$ cat src/rtl/reg_file_pkg.sv
// reg_file_pkg: shared definitions for the reg_file8 register file.
//   DEFAULT_DATA_WIDTH - default register width in bits
//   DEFAULT_ADDR_WIDTH - default address width
//   NUM_REGS           - number of entries for the default address width
//   clr_state_e        - clear sequencer states (ST_IDLE, ST_CLEAR)
package reg_file_pkg;

  localparam int unsigned DEFAULT_DATA_WIDTH = 16;
  localparam int unsigned DEFAULT_ADDR_WIDTH = 3;
  localparam int unsigned NUM_REGS           = 2 ** DEFAULT_ADDR_WIDTH;

  typedef enum logic [0:0] {
    ST_IDLE,
    ST_CLEAR
  } clr_state_e;

endpackage

$ cat src/rtl/reg_file_clear_ctrl.sv
// reg_file_clear_ctrl: sequencer that zeroes the register file one entry per cycle.
//   clk      - rising-edge clock
//   rst_n    - asynchronous active-low reset
//   clr_req  - clear request (pulse or level); ignored while a clear is running
//   busy     - clear sequence in progress
//   clr_en   - zero the entry at clr_addr on this edge
//   clr_addr - entry being cleared
module reg_file_clear_ctrl
  import reg_file_pkg::*;
#(
  parameter int unsigned ADDR_WIDTH = DEFAULT_ADDR_WIDTH
) (
  input  logic                  clk,
  input  logic                  rst_n,
  input  logic                  clr_req,
  output logic                  busy,
  output logic                  clr_en,
  output logic [ADDR_WIDTH-1:0] clr_addr
);

  clr_state_e            state_q;
  logic [ADDR_WIDTH-1:0] cnt_q;

  always_ff @(posedge clk or negedge rst_n) begin
    if (!rst_n) begin
      state_q <= ST_IDLE;
      cnt_q   <= '0;
    end else begin
      unique case (state_q)
        ST_IDLE: begin
          if (clr_req) begin
            state_q <= ST_CLEAR;
            cnt_q   <= '0;
          end
        end
        ST_CLEAR: begin
          // Counter wraps to 0 by itself after the last entry.
          cnt_q <= cnt_q + 1'b1;
          if (cnt_q == '1) begin
            state_q <= ST_IDLE;
          end
        end
        default: begin
          state_q <= ST_IDLE;
          cnt_q   <= '0;
        end
      endcase
    end
  end

  assign busy     = (state_q == ST_CLEAR);
  assign clr_en   = (state_q == ST_CLEAR);
  assign clr_addr = cnt_q;

endmodule

$ cat src/rtl/reg_file8.sv
// reg_file8: eight-entry register file, entry 0 hardwired to zero, two combinational
// read ports, one write port and a sequenced clear.
//   clk      - rising-edge clock
//   rst_n    - asynchronous active-low reset
//   ra0/ra1  - read addresses; rd0/rd1 - read data (combinational)
//   wa/wd/we - write address, data and enable (dropped while busy or wa == 0)
//   clr_req  - start a clear of all entries; busy - clear in progress
// Optional feature: define BYPASS_EN for write-through forwarding onto the read ports.
module reg_file8
  import reg_file_pkg::*;
#(
  parameter int unsigned DATA_WIDTH = DEFAULT_DATA_WIDTH,
  parameter int unsigned ADDR_WIDTH = DEFAULT_ADDR_WIDTH
) (
  input  logic                  clk,
  input  logic                  rst_n,
  input  logic [ADDR_WIDTH-1:0] ra0,
  input  logic [ADDR_WIDTH-1:0] ra1,
  output logic [DATA_WIDTH-1:0] rd0,
  output logic [DATA_WIDTH-1:0] rd1,
  input  logic [ADDR_WIDTH-1:0] wa,
  input  logic [DATA_WIDTH-1:0] wd,
  input  logic                  we,
  input  logic                  clr_req,
  output logic                  busy
);

  localparam int unsigned NumEntries = 2 ** ADDR_WIDTH;

  logic [DATA_WIDTH-1:0] regs_q [NumEntries];
  logic                  clr_en;
  logic [ADDR_WIDTH-1:0] clr_addr;
  logic                  wr_fire;

  reg_file_clear_ctrl #(
    .ADDR_WIDTH(ADDR_WIDTH)
  ) u_clear_ctrl (
    .clk     (clk),
    .rst_n   (rst_n),
    .clr_req (clr_req),
    .busy    (busy),
    .clr_en  (clr_en),
    .clr_addr(clr_addr)
  );

  // Writes to entry 0 are discarded so it always holds zero.
  assign wr_fire = we && !busy && (wa != '0);

  always_ff @(posedge clk or negedge rst_n) begin
    if (!rst_n) begin
      for (int i = 0; i < NumEntries; i++) begin
        regs_q[i] <= '0;
      end
    end else if (clr_en) begin
      regs_q[clr_addr] <= '0;
    end else if (wr_fire) begin
      regs_q[wa] <= wd;
    end
  end

  always_comb begin
    rd0 = (ra0 == '0) ? '0 : regs_q[ra0];
    rd1 = (ra1 == '0) ? '0 : regs_q[ra1];
`ifdef BYPASS_EN
    // Forward the in-flight write so readers see it in the same cycle.
    if (wr_fire && (ra0 == wa)) rd0 = wd;
    if (wr_fire && (ra1 == wa)) rd1 = wd;
`endif
  end

endmodule

$ cat config.mk
export PLATFORM = asap7
export DESIGN_NAME = reg_file8
export DESIGN_NICKNAME = d
export VERILOG_FILES = /design/src/rtl/reg_file_pkg.sv /design/src/rtl/reg_file_clear_ctrl.sv /design/src/rtl/reg_file8.sv
export SDC_FILE = /design/constraint.sdc
export NUM_CORES = 1
export LEC_CHECK = 0
export BUFFER_PORTS_ARGS = -buffer_cell BUFx4_ASAP7_75t_R
export CORE_UTILIZATION = 45
export CORNER = TC
export CTS_CLUSTER_DIAMETER = 40
export DETAILED_ROUTE_END_ITERATION = 8
export GPL_ROUTABILITY_DRIVEN = 0
export MAX_ROUTING_LAYER = M5
export PLACE_DENSITY = 0.66
export SYNTH_ARGS = -nofsm -noshare
export SYNTH_HDL_FRONTEND = slang
export SYNTH_SLANG_ARGS = --single-unit
$ cat constraint.sdc
# times in ps, capacitances in fF
create_clock -name clk -period 360 [get_ports clk]
set_clock_uncertainty 5 [all_clocks]
set_input_delay 108 -clock clk [delete_from_list [all_inputs] [get_ports clk]]
set_output_delay 108 -clock clk [all_outputs]
set_load 2 [all_outputs]
### Yosys cells after proc, flatten, opt, wreduce, memory -nomap -nowiden

Index checks and enable logic that the tools add are counted.

* register bits: 132
* bits of input ports: 29
* output and inout bits: 33
* logic and storage cells: 55

* add/subtract/negate cells: 1
* order comparisons: 6
* equal/unequal tests: 2
* mux-type cells: 20
* bitwise logic cells: 7
* reduce and logical (&&, ||, !) cells: 9

Operator list (count)
* 128-bit 2-to-1 mux: 2
* 128-bit bitwise AND: 1
* 128-bit bitwise mux: 1
* 16-bit 2-to-1 mux: 8
* 128-bit inverter: 1
* 16-bit binary-select mux with 3-bit select: 2
* 16-bit demux with 3-bit select: 2
* 4-bit greater-or-equal comparator (second input constant): 4
* 3-bit inverter with 4-bit output: 4
* 4-bit by 1-bit less-than comparator with 1-bit output (second input constant): 2
* 3-bit logical NOT: 2
* 3-bit case mux with 2 select lines: 1
* 1-bit logical AND: 4
* 3-bit by 1-bit adder with 3-bit output (second input constant): 1
* 3-bit == test (second input constant): 1
* 3-bit 2-to-1 mux: 1
* 3-bit nonzero test: 1
* 1-bit 2-to-1 mux: 2
* 2-bit != test (second input constant): 1
* 1-bit case mux with 2 select lines: 1
* 2-bit nonzero test: 1
* 1-bit logical NOT: 1
* 1-bit inverter: 1

### Longest topological paths before layout

Gate-level depths: netlist (run 1).

* depth in word-level cells: 8
* depth in mapped cells: 8
* mapped depth without buffers: 4

### Modules after synthesis

Synthesis (run 1) repeated with hierarchy kept, for this count alone.

* cell total of the unflattened synthesis: 925
* area total of the unflattened synthesis: 123.186 µm²

Modules (own cells, without submodules)
* reg_file8: times used 1, cells each 903, area an instance 119.950 µm², seq. area each 47.764 µm²
* reg_file_clear_ctrl: times used 1, cells each 22, area an instance 3.237 µm², seq. area each 1.516 µm²

### Least setup slack after synthesis (run 1)

OpenSTA, ideal clock, no wires.

* path type: in2out
* from: input ra0[1]
* to: output rd0[10]
* arrival time: 272.2 ps
* data required time: 247.0 ps
* path slack: -25.2 ps
* stages: 6
* buffers on the path: 2
* cells stage by stage: BUFx3 INVx2 AND2x2 BUFx3 AO33x2 OA33x2

* longest elaborated chain between the ends: 5
* elaborated cells on any way between the ends: 6

RTL lines
* start, declared: RTL line reg_file8.sv:17 `input logic [ADDR_WIDTH-1:0] ra0,`
* 3-bit inverter with 4-bit output (implied by the code): RTL line reg_file8.sv:62 `rd0 = (ra0 == '0) ? '0 : regs_q[ra0];`
* 16-bit binary-select mux with 3-bit select: RTL line reg_file8.sv:62
* 16-bit 2-to-1 mux (implied by the code) (2 in series): RTL line reg_file8.sv:62
* 16-bit 2-to-1 mux *: RTL line reg_file8.sv:62
* end, declared: RTL line reg_file8.sv:19 `output logic [DATA_WIDTH-1:0] rd0,`

Every way passes the cells marked *; elsewhere a longest branch is shown, timed or not. The select of a mux whose other input is x is not followed.

### Final worst setup path (run 1)

* from: input ra0[0]
* to: output rd0[7]

The elaborated chain is that of the path after synthesis.

==> impl_summary.txt, run 1 <==
----------------------------------------------------
[Clock network]
  Hold buffer count at cts ... 0
  CTS tree ... done
  Clock-pin slew on the worst setup and hold paths ... 17 ps
  Worst skew pair latency ... 85 ps
  Root buf cell ... BUFx4
  Clock H-tree levels ... 4
  TritonCTS sink count ... 128
  Clock buffer count from CTS ... 17
  Clock buffer depth ... 2

[Layout]
  Sequential cell area ... 48.5 um^2
  Fraction of final layout cells sized beyond drive strength 1 ... 39.9%
  Ant. Diodes ... 0
  Final nets ... 1165
  Number of fillers in the final layout ... 1382
  Multi-input logic area ... 61.6 um^2
  Area added between synthesis and finish ... 26.9%
  Post-route cell area ... 152 um^2

[Pwr]
  PwrDens ... 13600 nW/um^2
  Clock share of power ... 22.4%
  Leakage ... 134 nW
  Switching Power ... 780 uW
  Switching part of the total ... 37.6%
  Sequential fraction of design power ... 32.4%
  Worst-case vdd ir drop ... 4600 uV
  Internal power ... 1.29 mW
  Comb pwr share ... 45.2%

[Floorplanning]
  Number of top-level pins ... 62
  Number of rows created at floorplan ... 60
  Area of the die ... 336 um^2
  Core ar. ... 264 um^2
  Die Span Y ... 18.3 um
  Die extent in x ... 18.3 um
  Initial cell density of the core ... 45.5%

[Timing]
  Peak Freq ... 2.53 GHz
  Part of the cycle the worst path needs ... 110%
  Max-slew headroom ... 49.6%
  RSZ-0062 raised after global routing ... yes
  # setup viols final ... 32
  Post-route setup TNS ... -926 ps
  Minimum clock period ... 395 ps
  Transition time of the tightest slew-check pin ... 161 ps
  Pins Over Slew Limit ... 0
  Final hold viol count ... 0
  Post-route worst setup slack ... -34.6 ps

[Logic synthesis]
  Post-Syn Area ... 120 um^2
  Synthesized area per cell ... 0.135 um^2
  Unique masters post-synth ... 31
  Post-synthesis cell count ... 889
  Synth warn ... 1
  Total of flip-flops plus latches after synthesis ... 128
  Portion of the post-synthesis area used by sequential elements ... 40.4%

[Worst setup path]
  Crit path kind ... in -> out
  Startpoint class of the critical path ... input pin
  Depth of the most critical reg-to-reg path ... 5
  Most frequent cell on the critical path ... BUFx12f
  Data required time of the critical path ... 247 ps
  Worst path top cell family by delay ... compound AO/OA/AOI/OAI gates
  Crit. End Element ... output pin
  Number of stages on the worst setup path ... 7
  Worst stage delay on the critical path ... 41 ps
  Library cell contributing the largest single delay on the critical path ... OA33x2
  Critical path buffers and inverters ... 4
  Reg-to-reg slack, setup ... 69 ps
  Endpoint of the worst register-to-register path ... regs_q[76]
  Crit-path max FO ... 8
  Worst flop-to-flop path startpoint ... u_clear_ctrl.clr_addr[0]
  Critical path cell sequence ... BUFx12f, INVx11, BUFx12f, NAND2x1, AO33x2, OA33x2, BUFx6f
  Arrival time at the worst endpoint ... 282 ps

[Flow run]
  Number of maximum-capacitance constraint violations ... 0

[Global routing]
  Wire length of the first global-routing pass ... 5090 um
  Pin count of the biggest net entering global routing ... 43
  Global-route usage over all layers ... 15.8%
  Leftover overflow at the end of global routing ... 0
  Via count of the first global-routing pass ... 8361

[Routing]
  Number of nets still failing antenna checks after routing ... 0
  Post-DR wirelength/cell ... 2.73 um
  DRC violations left ... 0
  Number of DRC violations after detailed-routing iteration 0 ... 393
  Via-to-Cell Ratio ... 7.90
  First-pass iteration count of the detailed router ... 4
  Overall via count from detail_route ... 10000
  Final WL ... 3460 um

[Place]
  Cell Area, Placed ... 135 um^2
  Total half-perimeter wirelength after legalization and detailed placement ... 2210 um
  Number of buffers added on ports ... 61

[Hold path]
  Worst Hold Class ... in -> async

[Run status]
  Result of the run ... complete, but fails checks
  Violated checks ... negative setup slack

----------------------------------------------------
layout by cell type, fill, tap and decap left out, types with 11 or more instances in the layout:
cell,instances
INVx1,72
OA211x2,71
OA33x2,12
AND3x1,51
BUFx4f,13
OA21x2,104
OR3x1,11
BUFx6f,45
TIEHIx1,128
AO21x1,54
DFFASRHQNx1,128
NOR2x1,14
BUFx12f,19
BUFx10,20
NAND2x1,143
BUFx3,75
AO21x2,20
OAI21x1,67
BUFx4,25
AO33x2,12
what timing repair did:
action / CTS / global route
endpoints found under the setup margin: 33 / 32
pin swaps: 59 / 35
cloned: 17 / 1
setup buffers: 42 / 6
resized for setup: 130 / 3
metrics by stage:
stage	power (mW)	std cells	setup slack [ps]	hold slack [ps]	utilization, %
6_report	2.07	1269	-34.6	37.1	57.7
3_5_place_dp	1.48	1171	-60.7	56.7	51.3
2_1_floorplan	1.34	1016	-1.04	54.4	-
5_1_grt	2.13	1269	-40.8	35.7	57.7
3_3_place_gp	1.47	1171	-59.5	56.9	51.3
4_1_cts	2.05	1262	-34.2	37.1	57.3
worst max-delay path by stage:
stage	startpoint	end	slack, ps
floorplan	ra0[1]	rd0[10]	-1
global placement	ra0[0]	rd0[13]	-60
CTS	regs_q[1]	rd1[1]	-34
global route	regs_q[1]	rd1[1]	-41
detailed placement	ra0[0]	rd0[8]	-61
finish	ra0[0]	rd0[7]	-35
metal layers:
metal	part of all wire, %	up-vias	wire length (um)	GRT usage, %
M1	-	3480	-	-
M2	37	5648	1270	30.0
M3	49	830	1710	24.6
M4	12	73	417	2.63
M5	1.8	0	64	2.10
M6	0	0	0	-
M7	0	-	0	-
cells by family (layout without fill, tap and decap cells):
| group | after synthesis | after routing | synth area share (%) |
|---|---|---|---|
| compound gates | 353 | 353 | 32.4 |
| other cells | 1 | 128 | 0.0364 |
| xor+xnor | 2 | 2 | 0.267 |
| flops | 128 | 128 | 40.4 |
| simple gates | 243 | 245 | 17.9 |
| buf+inv | 162 | 293 | 9.02 |
state kept, by name (all words and copies together), names as in the netlist:
signal and flops:
regs_q 124, u_clear_ctrl.clr_addr 3, u_clear_ctrl.busy 1
worst reg2reg max path, delay by kind of cell (launching register included):
family / cells / stage delay, ps
compound gates: 2 / 42
buf+inv: 1 / 45
flops: 1 / 87
simple gates: 2 / 91
Yosys cell counts:
| master | number | area share [%] |
|---|---|---|
| AND5x1 | 2 | 0.19 |
| OR4x2 | 1 | 0.097 |
| BUFx4f | 2 | 0.19 |
| AO21x2 | 20 | 1.7 |
| XNOR2x2 | 2 | 0.27 |
| AO221x1 | 3 | 0.36 |
| OAI21x1 | 67 | 6.5 |
| OA211x2 | 71 | 6.9 |
| OR3x1 | 11 | 0.80 |
| OA33x2 | 12 | 1.5 |
| AND3x1 | 51 | 3.7 |
| BUFx2 | 51 | 3.1 |
| OR5x1 | 1 | 0.097 |
| INVx8 | 1 | 0.12 |
| AO21x1 | 54 | 3.9 |
| TIEHIx1 | 1 | 0.036 |
| AND4x1 | 1 | 0.085 |
| OA21x2 | 104 | 8.8 |
| DFFASRHQNx1 | 128 | 40 |
| NAND2x1 | 150 | 11 |
| NAND2x2 | 1 | 0.12 |
| INVx2 | 2 | 0.097 |
| BUFx12f | 2 | 0.44 |
| AO33x2 | 12 | 1.5 |
| AOI22x1 | 10 | 1.2 |
| OR4x1 | 5 | 0.42 |
| AND2x2 | 5 | 0.36 |
| BUFx6f | 4 | 0.49 |
| INVx1 | 74 | 2.7 |
| NOR2x1 | 15 | 1.1 |
| BUFx3 | 26 | 1.9 |
power by group through the flow:
stage               Clock [mW]  Sequential, mW  Combinational, mW
finish                   0.464           0.672              0.935
CTS                      0.464           0.668              0.914
global placement             0           0.692              0.780
detailed placement           0           0.693              0.787
global route             0.478           0.679              0.972
floorplan                    0           0.654              0.689
layout make-up:
| cell class | count | area share, % |
|---|---|---|
| sequential | 128 | 31.8 |
| tap | 120 | 2.30 |
| inverter | 77 | 2.45 |
| clock buffer | 24 | 3.00 |
| clock inverter | 8 | 0.660 |
| tie | 128 | 3.67 |
| timing repair buffer | 184 | 15.6 |
| multi-input combinational | 600 | 40.4 |
Note: power is estimated with default switching activity, not from simulation.
==> run 2, diff against run 1 <==
- CORE_UTILIZATION: 45 -> 50
- PLACE_DENSITY: 0.66 -> 0.71
==> impl_summary.txt, run 2 (synthesis gave the netlist of run 1 again) <==
----------------------------------------------------
[Clock network]
  TritonCTS sink count ... 128 (unchanged)
  Clock buffer depth ... 2 (unchanged)
  CTS tree ... done
  Root buf cell ... BUFx4
  Clock H-tree levels ... 4 (unchanged)
  Clock-pin slew on the worst setup and hold paths ... 15 ps (-2 ps)
  Clock buffer count from CTS ... 17 (unchanged)
  Worst skew pair latency ... 85 ps (about the same)

[Layout]
  Area added between synthesis and finish ... 27.1%
  Post-layout utilization of the core ... 64.2% (+6.5 points)
  Post-route cell area ... 153 um^2 (+0.15%)
  Final nets ... 1175 (+0.86%)
  Ant. Diodes ... 0 (unchanged)
  Flip-flop count of the largest register, all copies and words added ... 124 (unchanged)
  Commonest cells after routing, fill and taps aside ... NAND2x1 (139), DFFASRHQNx1 (128), TIEHIx1 (128), OA21x2 (104), BUFx3 (85)
  Largest register by flop count ... regs_q
  Leading cell type in the layout, fill and taps excluded ... NAND2x1
  Fraction of final layout cells sized beyond drive strength 1 ... 40.7% (+0.78 points)
  Post-layout instance count excluding filler cells ... 1273 (+0.32%)

[Timing]
  Final hold viol count ... 0 (unchanged)
  Minimum clock period ... 401 ps (+6.25 ps)
  RSZ-0062 raised after global routing ... yes
  Transition time of the tightest slew-check pin ... 174 ps (+12.3 ps)
  Hold slack final ... 29.1 ps (-7.97 ps)
  Post-route worst setup slack ... -40.9 ps (-6.25 ps)
  Part of the cycle the worst path needs ... 111% (+1.7 points)
  # setup viols final ... 32 (unchanged)
  Max-slew headroom ... 45.8% (-3.8 points)
  Pins Over Slew Limit ... 0 (unchanged)
  Peak Freq ... 2.49 GHz (-1.6%)
  Post-route setup TNS ... -918 ps (+8.05 ps)

[Worst setup path]
  Worst stage delay on the critical path ... 43 ps (+2 ps)
  Critical path buffers and inverters ... 4 (unchanged)
  Crit path kind ... in -> out
  Depth of the most critical reg-to-reg path ... 4 (-1)
  Crit. End Element ... output pin
  Startpoint class of the critical path ... input pin
  Data required time of the critical path ... 247 ps (about the same)
  Library cell contributing the largest single delay on the critical path ... AO33x2
  Reg-to-reg slack, setup ... 67 ps (about the same)
  Endpoint of the worst register-to-register path ... regs_q[104]
  Worst path top cell family by delay ... compound AO/OA/AOI/OAI gates
  Arrival time at the worst endpoint ... 288 ps (+6 ps)
  Crit-path max FO ... 8 (unchanged)
  Most frequent cell on the critical path ... BUFx12f
  Worst flop-to-flop path startpoint ... u_clear_ctrl.clr_addr[1]
  Critical path cell sequence ... BUFx12f, INVx11, BUFx12f, NAND2x2, AO33x2, OA33x2, BUFx6f

[Floorplanning]
  Core ar. ... 238 um^2 (-10%)
  Die extent in x ... 17.5 um (-4.6%)
  Die Span Y ... 17.5 um (-4.6%)
  Initial cell density of the core ... 50.5% (+5.1 points)
  Area of the die ... 306 um^2 (-8.9%)
  Number of rows created at floorplan ... 57 (-5.0%)
  Number of top-level pins ... 62 (unchanged)

[Pwr]
  Switching part of the total ... 37.3% (-0.35 points)
  Worst-case vdd ir drop ... 4240 uV (-7.7%)
  Comb pwr share ... 45.9% (+0.7 points)
  Internal power ... 1.31 mW (+1.2%)
  Sequential fraction of design power ... 32.4% (about the same)
  Switching Power ... 777 uW (-0.32%)
  Leakage ... 135 nW (+0.95%)
  PwrDens ... 13600 nW/um^2 (+0.47%)
  Clock share of power ... 21.8% (-0.6 points)
  Final Total Pwr ... 2.08 mW (+0.62%)

[Routing]
  Number of DRC violations after detailed-routing iteration 0 ... 322 (-18%)
  First-pass iteration count of the detailed router ... 5 (+1)
  Post-DR wirelength/cell ... 2.71 um (-0.46%)
  DRC violations left ... 0 (unchanged)
  Number of nets still failing antenna checks after routing ... 0 (unchanged)
  Overall via count from detail_route ... 10200 (+1.4%)
  Via-to-Cell Ratio ... 7.99 (+1.0%)
  Final WL ... 3460 um (-0.14%)

[Global routing]
  Global-route usage over all layers ... 17.8% (+2.0 points)
  Pin count of the biggest net entering global routing ... 42 (-2.3%)
  Via count of the first global-routing pass ... 8730 (+4.4%)
  Wire length of the first global-routing pass ... 5120 um (+0.61%)
  Leftover overflow at the end of global routing ... 0 (unchanged)

[Run status]
  Violated checks ... negative setup slack
  Result of the run ... complete, but fails checks

[Flow run]
  Number of maximum-capacitance constraint violations ... 0 (unchanged)

[Hold path]
  Worst Hold Class ... in -> async

[Place]
  Cell Area, Placed ... 135 um^2 (-0.34%)
  Total half-perimeter wirelength after legalization and detailed placement ... 2180 um (-1.6%)
  Number of buffers added on ports ... 61 (unchanged)
  Placement-stage worst setup slack ... -59.0 ps (+1.71 ps)
  Dpl cells ... 1165 (-0.51%)

----------------------------------------------------
## run 2: metal layers
layer | track usage [%] | vias up | routed length [um]
M7 | - | - | 0
M6 | - | 0 | 0
M5 | 2.51 | 0 | 71
M4 | 3.41 | 82 | 482
M3 | 27.9 | 934 | 1720
M2 | 33.0 | 5652 | 1180
M1 | - | 3500 | -
## run 2: how the worst max path moves through the flow
stage          cells after the start      start      end  slack [ps]
5_1_grt                            5  regs_q[1]   rd1[1]         -42
6_report                           7     ra0[0]   rd0[2]         -41
3_5_place_dp                       7     ra0[0]   rd0[6]         -59
2_1_floorplan                      6     ra0[1]  rd0[10]          -1
4_1_cts                            5  regs_q[1]   rd1[1]         -38
3_3_place_gp                       7     ra0[0]  rd0[13]         -59
## run 2: repair_timing
action | CTS | global route
pin swaps | 64 | 49
setup endpoints to repair | 32 | 32
gates resized for setup | 125 | 8
gates cloned | 14 | 1
hold endpoints to repair | 0 | 0
setup buffers | 52 | 11
hold buffers | 0 | 0
## run 2: final cells by class
class | count | area (um^2)
clock inverter | 6 | 0.510
multi-input combinational | 600 | 61.8
timing repair buffer | 194 | 24.4
sequential | 128 | 48.5
inverter | 77 | 3.73
tie | 128 | 5.60
clock buffer | 26 | 4.75
tap | 114 | 3.32
fill | 1217 | 85.0
## run 2: power by group through the flow
stage	logic, mW	registers [mW]	clock network [mW]
floorplan	0.689	0.654	0
global placement	0.783	0.686	0
detailed placement	0.791	0.687	0
CTS	0.924	0.668	0.452
global route	0.992	0.681	0.465
finish	0.956	0.674	0.454
==> run 3, diff against run 2 <==
- CELL_PAD_IN_SITES_DETAIL_PLACEMENT: unset -> 1
- CELL_PAD_IN_SITES_GLOBAL_PLACEMENT: unset -> 2
- CORE_UTILIZATION: 50 -> 37
- PLACE_DENSITY: 0.71 -> 0.77
==> impl_summary.txt, run 3 (synthesis gave the netlist of run 1 again) <==
----------------------------------------------------
[Timing]
  # setup viols final ... 32 (unchanged)
  Minimum clock period ... 398 ps (-3.18 ps)
  RSZ-0062 raised after global routing ... yes
  Transition time of the tightest slew-check pin ... 196 ps (+22.4 ps)
  Post-route worst setup slack ... -37.7 ps (+3.18 ps)
  Post-route setup TNS ... -943 ps (-25.6 ps)
  Final hold viol count ... 0 (unchanged)
  Max-slew headroom ... 38.8% (-7.0 points)
  Peak Freq ... 2.51 GHz (+0.80%)
  Part of the cycle the worst path needs ... 110% (-0.88 points)
  Pins Over Slew Limit ... 0 (unchanged)

[Layout]
  Number of fillers in the final layout ... 2129 (+75%)
  Commonest cells after routing, fill and taps aside ... NAND2x1 (141), DFFASRHQNx1 (128), TIEHIx1 (128), OA21x2 (104), BUFx3 (87)
  Leading cell type in the layout, fill and taps excluded ... NAND2x1
  Post-layout instance count excluding filler cells ... 1299 (+2.0%)
  Post-layout utilization of the core ... 48.4% (-16 points)
  Flip-flop count of the largest register, all copies and words added ... 124 (unchanged)
  Post-route cell area ... 155 um^2 (+1.6%)
  Ant. Diodes ... 0 (unchanged)
  Final nets ... 1185 (+0.85%)
  Largest register by flop count ... regs_q
  Fraction of final layout cells sized beyond drive strength 1 ... 41.0% (+0.32 points)
  Area added between synthesis and finish ... 29.2%

[Clock network]
  CTS tree ... done
  Clock buffer depth ... 2 (unchanged)
  Clock H-tree levels ... 4 (unchanged)
  Clock-pin slew on the worst setup and hold paths ... 14 ps (about the same)
  Clock buffer count from CTS ... 17 (unchanged)
  TritonCTS sink count ... 128 (unchanged)
  Worst skew pair latency ... 85 ps (about the same)
  Root buf cell ... BUFx4
  Hold buffer count at cts ... 0 (unchanged)

[Routing]
  DRC violations left ... 0 (unchanged)
  Number of DRC violations after detailed-routing iteration 0 ... 305 (-5.3%)
  M3 routed WL ... 2020 um (+17%)
  First-pass iteration count of the detailed router ... 4 (-1)
  M4 WL post-DR ... 359 um (-26%)
  Wire length on M2 ... 1470 um (+25%)
  Number of nets still failing antenna checks after routing ... 0 (unchanged)
  Via-to-Cell Ratio ... 7.89 (-1.2%)
  Overall via count from detail_route ... 10300 (+0.83%)
  Final WL ... 3920 um (+13%)
  Post-DR wirelength/cell ... 3.02 um (+11%)

[Place]
  Placement-stage worst setup slack ... -62.8 ps (-3.78 ps)
  Number of buffers added on ports ... 61 (unchanged)
  Total half-perimeter wirelength after legalization and detailed placement ... 2440 um (+12%)
  Cell Area, Placed ... 137 um^2 (+1.2%)
  Dpl cells ... 1194 (+2.5%)

[Worst setup path]
  Critical path buffers and inverters ... 4 (unchanged)
  Library cell contributing the largest single delay on the critical path ... AO33x2
  Critical path cell sequence ... BUFx12f, INVx11, BUFx12f, NAND2x1, AO33x2, OA33x2, BUFx6f
  Arrival time at the worst endpoint ... 285 ps (-3 ps)
  Most frequent cell on the critical path ... BUFx12f
  Worst path top cell family by delay ... compound AO/OA/AOI/OAI gates
  Startpoint class of the critical path ... input pin
  Data required time of the critical path ... 247 ps (about the same)
  Crit-path max FO ... 8 (unchanged)
  Crit path kind ... in -> out
  Crit. End Element ... output pin
  Worst stage delay on the critical path ... 42 ps (-2 ps)

[Pwr]
  Leakage ... 137 nW (+2.0%)
  Worst-case vdd ir drop ... 3740 uV (-12%)
  PwrDens ... 13400 nW/um^2 (-2.1%)

[Global routing]
  Wire length of the first global-routing pass ... 5670 um (+11%)
  Global-route usage over all layers ... 15.3% (-2.5 points)
  Leftover overflow at the end of global routing ... 0 (unchanged)
  Via count of the first global-routing pass ... 9014 (+3.3%)
  Pin count of the biggest net entering global routing ... 57 (+36%)

[Floorplanning]
  Number of rows created at floorplan ... 66 (+16%)
  Initial cell density of the core ... 37.5% (-13 points)
  Die extent in x ... 20.0 um (+14%)
  Die Span Y ... 20.0 um (+14%)
  Core ar. ... 320 um^2 (+35%)
  Area of the die ... 401 um^2 (+31%)
  Number of top-level pins ... 62 (unchanged)

[Run status]
  Result of the run ... complete, but fails checks
  Violated checks ... negative setup slack

[Flow run]
  Number of maximum-capacitance constraint violations ... 0 (unchanged)

[Hold path]
  Worst Hold Class ... in -> async

----------------------------------------------------
[run 3: cell count changes in the layout (fill, tap and decap cells not counted)]
cell / change
NAND2x2: -2
BUFx10: +1
INVx3: -1
INVx5: -1
BUFx4f: -1
BUFx12f: +6
NOR2x1: -1
NAND2x1: +2
BUFx8: +2
BUFx2: +1
BUFx3: +2
INVx4: -1
NOR2x2: +1
[run 3: what timing repair did]
action	in CTS	in global routing
endpoints found under the setup margin	33	32
setup buffers	46	11
cloned	15	3
hold endpoints to repair	0	0
pin swaps	48	43
gates resized for setup	134	14
[run 3: per-stage QoR]
| step | power, mW | hold WS [ps] |
|---|---|---|
| 2_1_floorplan | 1.34 | 54.4 |
| 3_3_place_gp | 1.48 | 56.8 |
| 6_report | 2.07 | 31.6 |
| 5_1_grt | 2.14 | 27.0 |
| 3_5_place_dp | 1.49 | 57.1 |
| 4_1_cts | 2.04 | 30.4 |
[run 3: per-layer routing]
| metal | vias to the layer above | GRT usage (%) | part of all wire [%] |
|---|---|---|---|
| M7 | - | - | 0 |
| M4 | 82 | 2.76 | 9.2 |
| M6 | 0 | - | 0 |
| M5 | 0 | 1.92 | 1.6 |
| M2 | 6012 | 27.5 | 38 |
| M3 | 640 | 24.7 | 52 |
| M1 | 3518 | - | - |
[run 3: layout make-up]
class                   count  area (um^2)  share of cell area (%)
tie cells                 128         5.60                    3.61
well taps                 132         3.85                    2.48
inverters                  77         3.75                    2.42
repair buffers            204         26.6                    17.2
clock inverters             3        0.233                   0.150
clock buffers              27         4.80                    3.09
flip-flops and latches    128         48.5                    31.3
multi-input cells         600         61.8                    39.8
[run 3: power by group]
group | switching [mW] | internal, mW
sequential | 0.154 | 0.517
clock | 0.174 | 0.270
combinational | 0.444 | 0.513
total | 0.772 | 1.30
[run 3: worst paths after layout]
path | cells past startpoint | end | startpoint | slack (ps)
min in group clk | 3 | u_clear_ctrl.clr_addr[1] | clr_req | 50
min | 1 | regs_q[52] | rst_n | 32
max reg2reg | 6 | regs_q[82] | u_clear_ctrl.busy | 69
min reg2reg | 1 | regs_q[119] | regs_q[119] | 58
max in group asynchronous | 2 | regs_q[123] | rst_n | 202
max | 7 | rd0[10] | ra0[0] | -38
